File: config.mk
export PLATFORM = ihp-sg13g2
export DESIGN_NAME = uart_rx
export DESIGN_NICKNAME = d
export VERILOG_FILES = /design/src/rtl/uart_pkg.sv /design/src/rtl/uart_rx_sync.sv /design/src/rtl/uart_rx.sv
export SDC_FILE = /design/constraint.sdc
export NUM_CORES = 1
export LEC_CHECK = 0
export BUFFER_PORTS_ARGS = -buffer_cell sg13g2_buf_2
export CAP_MARGIN = 5
export CORE_UTILIZATION = 37
export DETAILED_ROUTE_END_ITERATION = 6
export GPL_ROUTABILITY_DRIVEN = 1
export PLACE_DENSITY = 0.68
export SLEW_MARGIN = 20
export SYNTH_ARGS = -nofsm -noshare
export SYNTH_HDL_FRONTEND = slang
export SYNTH_HIERARCHICAL = 1
export SYNTH_SLANG_ARGS = --single-unit
File: constraint.sdc
create_clock -name clk -period 1.35 [get_ports clk]
set_input_delay 0.2025 -clock clk [delete_from_list [all_inputs] [get_ports clk]]
set_output_delay 0.2025 -clock clk [all_outputs]
set_load 0.01 [all_outputs]
File: src/rtl/uart_pkg.sv
// uart_pkg
// Shared types, default rates and helper functions for the UART receive path.
//
// Contents:
//   UART_DATA_BITS / UART_CLK_RATE / UART_BAUD_RATE : default frame width and
//     rates, shared with the transmitter so both ends agree out of the box.
//   uart_rx_state_t : receiver FSM state encoding.
//   even_parity()   : XOR-reduction used to check the even-parity bit.
//
// Build option: UART_RX_PARITY_EN (consumed by uart_rx, not by this package).

package uart_pkg;

  localparam int UART_DATA_BITS = 8;
  localparam int UART_CLK_RATE  = 153600;
  localparam int UART_BAUD_RATE = 9600;

  typedef enum logic [2:0] {
    IDLE,
    START,
    DATA,
    PARITY,
    STOP
  } uart_rx_state_t;

  // Returns 1 when the vector holds an odd number of ones. Applied to
  // {data, parity bit}, a result of 1 means even parity was violated.
  // Narrower vectors are zero-extended by the caller; zeros do not change
  // the result.
  function automatic logic even_parity(input logic [63:0] bits);
    return ^bits;
  endfunction

endpackage

File: src/rtl/uart_rx_sync.sv
// uart_rx_sync
// Brings the asynchronous serial line into the clk domain and flags the
// idle-to-start transition.
//
// Ports:
//   clk   in   receiver clock, rising edge
//   rst_n in   asynchronous active-low reset
//   rx    in   raw serial line, idle high, asynchronous to clk
//   rx_s  out  synchronized line (two flops behind rx)
//   fall  out  one-cycle strobe when rx_s goes 1 -> 0
//
// All flops reset to 1 so that releasing reset onto an idle line can never
// look like a start edge.

module uart_rx_sync (
  input  logic clk,
  input  logic rst_n,
  input  logic rx,
  output logic rx_s,
  output logic fall
);

  logic meta_q;
  logic sync_q;
  logic prev_q;

  // Two-flop synchronizer followed by a history flop for edge detection.
  always_ff @(posedge clk or negedge rst_n) begin
    if (!rst_n) begin
      meta_q <= 1'b1;
      sync_q <= 1'b1;
      prev_q <= 1'b1;
    end else begin
      meta_q <= rx;
      sync_q <= meta_q;
      prev_q <= sync_q;
    end
  end

  assign rx_s = sync_q;

  // Requires a 1 before the 0, so a line that stays low cannot re-arm.
  assign fall = prev_q & ~sync_q;

endmodule

File: src/rtl/uart_rx.sv
// uart_rx
// UART receiver: one start bit, DATA data bits (MSB first), optional even
// parity bit, one stop bit. The line is oversampled at OSR = CLK_RATE/BAUD_RATE
// clocks per bit and each bit is taken at its midpoint. Received words are
// held with their error flags until the consumer acknowledges them.
//
// Parameters:
//   DATA      data bits per frame (>= 2)
//   CLK_RATE  clock frequency in Hz
//   BAUD_RATE line rate in baud; CLK_RATE/BAUD_RATE must be even and >= 4
//
// Ports:
//   clk        in   single clock, rising edge
//   rst_n      in   asynchronous active-low reset
//   rx         in   serial line, idle high, asynchronous to clk
//   rx_ack     in   consumer accepts the held word
//   rx_data    out  last received word
//   rx_valid   out  rx_data and flags valid, held until acked
//   parity_err out  parity mismatch on the held word
//   frame_err  out  stop bit sampled low on the held word
//   overrun    out  a word was overwritten before being acked
//   busy       out  high in every state except IDLE
//
// Build option:
//   UART_RX_PARITY_EN  defined: frame carries an even-parity bit after the
//                      data and the PARITY state is used.
//                      undefined: no parity bit, parity_err stays 0.
//   Must match the transmitter build.

module uart_rx
  import uart_pkg::*;
#(
  parameter int DATA      = UART_DATA_BITS,
  parameter int CLK_RATE  = UART_CLK_RATE,
  parameter int BAUD_RATE = UART_BAUD_RATE
) (
  input  logic            clk,
  input  logic            rst_n,
  input  logic            rx,
  input  logic            rx_ack,
  output logic [DATA-1:0] rx_data,
  output logic            rx_valid,
  output logic            parity_err,
  output logic            frame_err,
  output logic            overrun,
  output logic            busy
);

  localparam int OSR = CLK_RATE / BAUD_RATE;
  localparam int OSW = $clog2(OSR);
  localparam int BCW = $clog2(DATA);

  // The START check lands in the middle of the start bit; every later bit
  // is then one full bit period away, which keeps sampling at midpoints.
  localparam logic [OSW-1:0] OS_MID   = OSW'(OSR / 2 - 1);
  localparam logic [OSW-1:0] OS_LAST  = OSW'(OSR - 1);
  localparam logic [BCW-1:0] BIT_LAST = BCW'(DATA - 1);

  logic rx_s;
  logic fall;

  uart_rx_sync u_sync (
    .clk   (clk),
    .rst_n (rst_n),
    .rx    (rx),
    .rx_s  (rx_s),
    .fall  (fall)
  );

  // Frame FSM and its datapath.
  uart_rx_state_t  state_q,   state_d;
  logic [OSW-1:0]  os_cnt_q,  os_cnt_d;
  logic [BCW-1:0]  bit_cnt_q, bit_cnt_d;
  logic [DATA-1:0] shift_q,   shift_d;

  // Held word and flags.
  logic [DATA-1:0] rx_data_q,    rx_data_d;
  logic            rx_valid_q,   rx_valid_d;
  logic            parity_err_q, parity_err_d;
  logic            frame_err_q,  frame_err_d;
  logic            overrun_q,    overrun_d;

  // Output-decode strobes.
  logic load;
  logic busy_c;
  logic parity_calc;

`ifdef UART_RX_PARITY_EN
  logic par_q, par_d;

  always_ff @(posedge clk or negedge rst_n) begin
    if (!rst_n) begin
      par_q <= 1'b0;
    end else begin
      par_q <= par_d;
    end
  end

  assign parity_calc = even_parity(64'({shift_q, par_q}));
`else
  assign parity_calc = 1'b0;
`endif

  // State register for the frame FSM and its counters/shift register.
  always_ff @(posedge clk or negedge rst_n) begin
    if (!rst_n) begin
      state_q   <= IDLE;
      os_cnt_q  <= '0;
      bit_cnt_q <= '0;
      shift_q   <= '0;
    end else begin
      state_q   <= state_d;
      os_cnt_q  <= os_cnt_d;
      bit_cnt_q <= bit_cnt_d;
      shift_q   <= shift_d;
    end
  end

  // Next-state logic. The oversample counter free-runs inside a bit and is
  // cleared whenever a bit boundary (or the start midpoint) is reached.
  always_comb begin
    state_d   = state_q;
    os_cnt_d  = os_cnt_q + OSW'(1);
    bit_cnt_d = bit_cnt_q;
    shift_d   = shift_q;
`ifdef UART_RX_PARITY_EN
    par_d     = par_q;
`endif

    case (state_q)
      IDLE: begin
        os_cnt_d = '0;
        if (fall) begin
          state_d = START;
        end
      end

      START: begin
        if (os_cnt_q == OS_MID) begin
          os_cnt_d  = '0;
          bit_cnt_d = '0;
          // A line back high at mid-start was a glitch, not a frame.
          if (rx_s) begin
            state_d = IDLE;
          end else begin
            state_d = uart_pkg::DATA;
          end
        end
      end

      uart_pkg::DATA: begin
        if (os_cnt_q == OS_LAST) begin
          os_cnt_d = '0;
          shift_d  = {shift_q[DATA-2:0], rx_s};
          if (bit_cnt_q == BIT_LAST) begin
`ifdef UART_RX_PARITY_EN
            state_d = PARITY;
`else
            state_d = STOP;
`endif
          end else begin
            bit_cnt_d = bit_cnt_q + BCW'(1);
          end
        end
      end

`ifdef UART_RX_PARITY_EN
      PARITY: begin
        if (os_cnt_q == OS_LAST) begin
          os_cnt_d = '0;
          par_d    = rx_s;
          state_d  = STOP;
        end
      end
`endif

      STOP: begin
        if (os_cnt_q == OS_LAST) begin
          os_cnt_d = '0;
          state_d  = IDLE;
        end
      end

      default: begin
        os_cnt_d = '0;
        state_d  = IDLE;
      end
    endcase
  end

  // Output decode from the current state.
  always_comb begin
    busy_c = (state_q != IDLE);
    load   = (state_q == STOP) && (os_cnt_q == OS_LAST);
  end

  // Held-word update. A load always wins over an acknowledge; an ack that
  // coincides with a load counts as consuming the old word, so no overrun.
  always_comb begin
    rx_data_d    = rx_data_q;
    rx_valid_d   = rx_valid_q;
    parity_err_d = parity_err_q;
    frame_err_d  = frame_err_q;
    overrun_d    = overrun_q;

    if (load) begin
      rx_data_d    = shift_q;
      parity_err_d = parity_calc;
      frame_err_d  = ~rx_s;
      overrun_d    = rx_valid_q & ~rx_ack;
      rx_valid_d   = 1'b1;
    end else if (rx_ack && rx_valid_q) begin
      rx_valid_d = 1'b0;
      overrun_d  = 1'b0;
    end
  end

  always_ff @(posedge clk or negedge rst_n) begin
    if (!rst_n) begin
      rx_data_q    <= '0;
      rx_valid_q   <= 1'b0;
      parity_err_q <= 1'b0;
      frame_err_q  <= 1'b0;
      overrun_q    <= 1'b0;
    end else begin
      rx_data_q    <= rx_data_d;
      rx_valid_q   <= rx_valid_d;
      parity_err_q <= parity_err_d;
      frame_err_q  <= frame_err_d;
      overrun_q    <= overrun_d;
    end
  end

  assign rx_data    = rx_data_q;
  assign rx_valid   = rx_valid_q;
  assign parity_err = parity_err_q;
  assign frame_err  = frame_err_q;
  assign overrun    = overrun_q;
  assign busy       = busy_c;

endmodule

# Word level (Yosys, flattened, before mapping)
# Index checks and enable logic that the tools add are counted.
[classes] addsub=2 n_eq_ne=12 muxes=17 bitwise=4 reduce_logical=10
[op_table] operator="two-way mux 3 bit" count=8
[op_table] operator="inequality test 2 bit (second input constant)" count=6
[op_table] operator="case mux 3 bit (4 select lines)" count=1
[op_table] operator="two-way mux 4 bit" count=2
[op_table] operator="case mux 4 bit (2 select lines)" count=1
[op_table] operator="== test 3 bit (second input constant)" count=2
[op_table] operator="case mux 3 bit (2 select lines)" count=1
[op_table] operator="AND reduction 5 bit" count=1
[op_table] operator="adder 4 x 1 -> 4 bit (second input constant)" count=1
[op_table] operator="== test 4 x 3 -> 1 bit (second input constant)" count=1
[op_table] operator="== test 4 bit (second input constant)" count=1
[op_table] operator="AND reduction 4 bit" count=1
[op_table] operator="nonzero test 2 bit" count=2
[op_table] operator="adder 3 x 1 -> 3 bit (second input constant)" count=1
[op_table] operator="== test 3 x 1 -> 1 bit (second input constant)" count=1
[op_table] operator="== test 3 x 2 -> 1 bit (second input constant)" count=1
[op_table] operator="logical NOT 3 bit" count=1
[op_table] operator="two-way mux 1 bit" count=3
[op_table] operator="nonzero test 3 bit" count=1
[op_table] operator="AND 1 bit" count=2
[op_table] operator="logical AND 1 bit" count=2
[op_table] operator="two-way mux 2 bit" count=1
[op_table] operator="inverter 1 bit" count=2
[op_table] operator="AND reduction 2 bit" count=1
[op_table] operator="OR reduction 2 bit" count=1
[word_totals] reg_bits=32 in_bits=4 output_inout_bits=13 wordCells=56

# Longest topological paths before layout
[depth] word_depth=4 mapped_depth=5 mapped_depth_nobuf=4

# By module
# Netlist, hierarchy kept.
[modules_own_cells] module="uart_rx" instances=1 cells_per_inst=110 area_per_inst_um2=2333.3 seq_area_each_um2=1420.7
[modules_own_cells] module="uart_rx_sync" instances=1 cells_per_inst=6 area_per_inst_um2=170.6 seq_area_each_um2=147.0

# Worst setup path before layout
# No wires, ideal clock.
[synth_path] kind="register -> register" start="register os_cnt_q[3]" end="register rx_data_q[0], in the netlist rx_data[0]" setup_ps=122 arrival_time_ps=972 t_required_ps=1228 setup_slack_ps=256 path_stages_with_launch=5 path_buffers=1 period_less_slack_ps=1094 path_cell_list="dfrbpq_1 > nand4_1 > nor3_2 > buf_8 > mux2_1"
[synth_via] elab_chain_len=2
[synth_lines] item="start: declaration" line_no="uart_rx.sv:72" text="logic [OSW-1:0] os_cnt_q, os_cnt_d;"
[synth_lines] item="start signal: assignment" line_no="uart_rx.sv:113" text="os_cnt_q <= os_cnt_d;"
[synth_lines] item="== test 4 bit" line_no="uart_rx.sv:194" text="load = (state_q == STOP) && (os_cnt_q == OS_LAST);"
[synth_lines] item="logical AND 1 bit" line_no="uart_rx.sv:194"
[synth_lines] item="end signal: assignment" line_no="uart_rx.sv:226" text="rx_data_q <= rx_data_d;"
[synth_lines] item="end: declaration" line_no="uart_rx.sv:77" text="logic [DATA-1:0] rx_data_q, rx_data_d;"
# Every way passes these cells.
# A chain may end at the register's enable or synchronous reset.

# Worst setup path after layout
[layout_path] start="register os_cnt_q[3]" end="register rx_data_q[5], in the netlist rx_data[5]"
# The elaborated chain is that of the path after synthesis.

==> results.toml <==
[sta]
setup_tns_ns = 0
fmax_mhz = 859
fin_ws_ns = 0.186
hold_viol = 0
period_needed_ns = 1.16
tightest_slew_ns = 0.248
fin_skew_ns = 0.00444
min_period_over_period_pct = 86.2
slew_viol_final = 0
final-setup-viol-count = 0
hold_ws_ns = 0.0968
max_slew_margin_pct = 90.1
drv_fanout = 0
rsz0062_at_grt = "no"

[clocking]
clkSlewWorstSetupHoldPaths_ns = 0.03
clock_path_buffers = 2
cts-buffers-inserted = 9
cts_max_level = 3
cts_hold_buf = 0
clock_sinks = 32
cts_tree = "done"
ctsResizeCount = 0
worstSkewPairLatency_ns = 0.21
postCtsSetupBuffers = 0
root_buffer = "buf_4"

[route]
ant_nets = 0
wl_metal3_um = 1460
wirelength_um = 3260
vias = 841
viasPerCell = 5.80
drc = 0
drtIter0Drc = 68
wire_per_inst_um = 22.5
metal2Wirelength_um = 1740
first_pass_iters = 4
wl_metal4_um = 64

[layout]
diodes = 0
final_design_area_no_fill_um2 = 2810
num-nets-final = 151
drive_gt1_share_pct = 22.1
area_delta_synth_final_pct = 12.1

[worst_setup_path]
max_stage_delay_ns = 0.25
critPathKind = "reg -> reg"
arrival_ns = 1.26
startpoint_type = "flop"
cp_data_required_time_ns = 1.44
worstPathCellList = "nand4_1 -> nor3_2 -> buf_8 -> mux2_2"
cp_max_fo = 7
critPathSlowestCell = "dfrbpq_1"
endpoint_kind = "flop"

[placement]
dp_hpwl_um = 2460
io_buffer_count = 15
dpl_worst_slack_ns = 0.191
place.gp.congestion = 0.453
postPlaceCellArea_um2 = 2680

[yosys]
syn-instance-count = 116
synth.cell_area_um2 = 2500
seq_area_frac_synth_pct = 62.6
ys_ff_latch = 32
ys_types = 26
ys_warn_count = 4
synth_nets = 120
avgSynthCellArea_um2 = 21.6

[power_and_ir_drop]
leakagePower_uw = 0.243
power_frac_comb_pct = 8.8
switching_share_pct = 16.6
clock_power_share_pct = 21.8
intPower_uw = 1690
p_seq_share_pct = 69.4
power_density_nw_per_um2 = 721
ir_drop_mv = 6.50
p_sw_uw = 336

[global_route]
grt.overflow.total = 0
antenna_found_initial = 0
grt_max_degree = 9
grt_use_total_pct = 3.68
grt_pass1_vias = 910
grt_pass1_wl_um = 5420

[run]
max_cap_viol_count = 0

[worst_hold_path]
holdCritPathClass = "in -> reg"

[floorplan]
die_x_um = 117
die-area_um2 = 13800
die_h_um = 117
pin_count = 17
start_util_pct = 38.7
row_count = 21
taps = 0
core_um2 = 6480

[outcome]
outcome = "finished, final reports clean"
synth_stat cells (all sizes together):
library cell / n / share of area, %
buf: 5 / 2.2
nor4: 3 / 1.3
a21oi: 6 / 2.2
inv: 5 / 1.1
nor2b: 2 / 0.87
or4: 2 / 1.2
nand3: 4 / 1.4
xnor2: 2 / 1.2
nand2b: 8 / 2.9
o21ai: 2 / 0.72
a22oi: 1 / 0.43
nand4: 1 / 0.43
and2: 2 / 0.72
nand2: 3 / 0.87
xor2: 2 / 1.2
mux2: 17 / 13
nor2: 13 / 3.8
dfrbpq: 32 / 63
nor3: 5 / 2.1
tielo: 1 / 0.29
flip-flops by register name (all words and copies together) (netlist names), 3 cells and up:
| register | cells |
|---|---|
| os_cnt_q | 4 |
| state_q | 3 |
| rx_data | 8 |
| shift_q | 8 |
| bit_cnt_q | 3 |
power by group through the flow:
stage	registers [µW]	clock network, µW	logic (µW)
detailed placement	1420	0	179
floorplan	1400	0	134
global placement	1420	0	175
global route	1410	490	208
CTS	1410	454	180
finish	1410	440	179
critical path, delay by kind of cell, from the launching register on:
family / cells / cell delay (ns)
buffers and inverters: 1 / 0.15
DFF: 1 / 0.25
and+or+nand+nor: 2 / 0.47
muxes: 1 / 0.18
cell families after synthesis:
logic type                after synthesis  synth area share, %
and+or+nand+nor                        43                 15.7
DFF                                    32                 62.6
muxes                                  17                 12.5
buffers and inverters                  10                 3.26
AOI/OAI and AO/OA                       9                 3.33
xor gates and xnor gates                4                 2.32
other                                   1                0.290
cells in the final DEF (no fill, tap or decap), types with 3 or more instances in the layout:
master and count:
nor4_1 3, nand3_1 4, buf_4 9, nor3_1 4
inv_1 5, a21oi_1 6, mux2_2 3, nand2_1 3
mux2_1 14, dfrbpq_1 32, buf_2 16, nor2_1 13
buf_1 8, nand2b_1 8
area by class of cell:
class                   count  area [µm²]
fillers                   384        3670
flip-flops and latches     32        1570
multi-input cells          73         847
repair buffers             25         227
clock buffers               9         131
inverters                   5        27.2
tie cells                   1        7.26
per-stage QoR:
stage / power, µW / utilization, % / cells
3_5_place_dp: 1600 / 41.3 / 136
3_3_place_gp: 1590 / 41.3 / 136
5_1_grt: 2110 / 43.3 / 145
6_report: 2020 / 43.3 / 145
4_1_cts: 2040 / 43.3 / 145
2_1_floorplan: 1540 / - / 116
worst paths after layout:
check | end | start | slack [ns] | depth (start not counted)
worst min-delay path | u_sync/meta_q | rx | 0.1 | 2
min in group asynchronous | os_cnt_q[3] | rst_n | 0.22 | 1
max in group asynchronous | u_sync/meta_q | rst_n | 0.84 | 2
worst min register to register | u_sync/rx_s | u_sync/meta_q | 0.19 | 0
worst max register to register | rx_data[5] | os_cnt_q[3] | 0.19 | 4
worst max-delay path | rx_data[5] | os_cnt_q[3] | 0.19 | 4
metal layers:
layer   track usage, %  share of wire (%)
Metal2            8.78                 53
Metal3            6.24                 45
Metal4               0                2.0
Metal5               0                  0
Note: power is estimated with default switching activity, not from simulation.
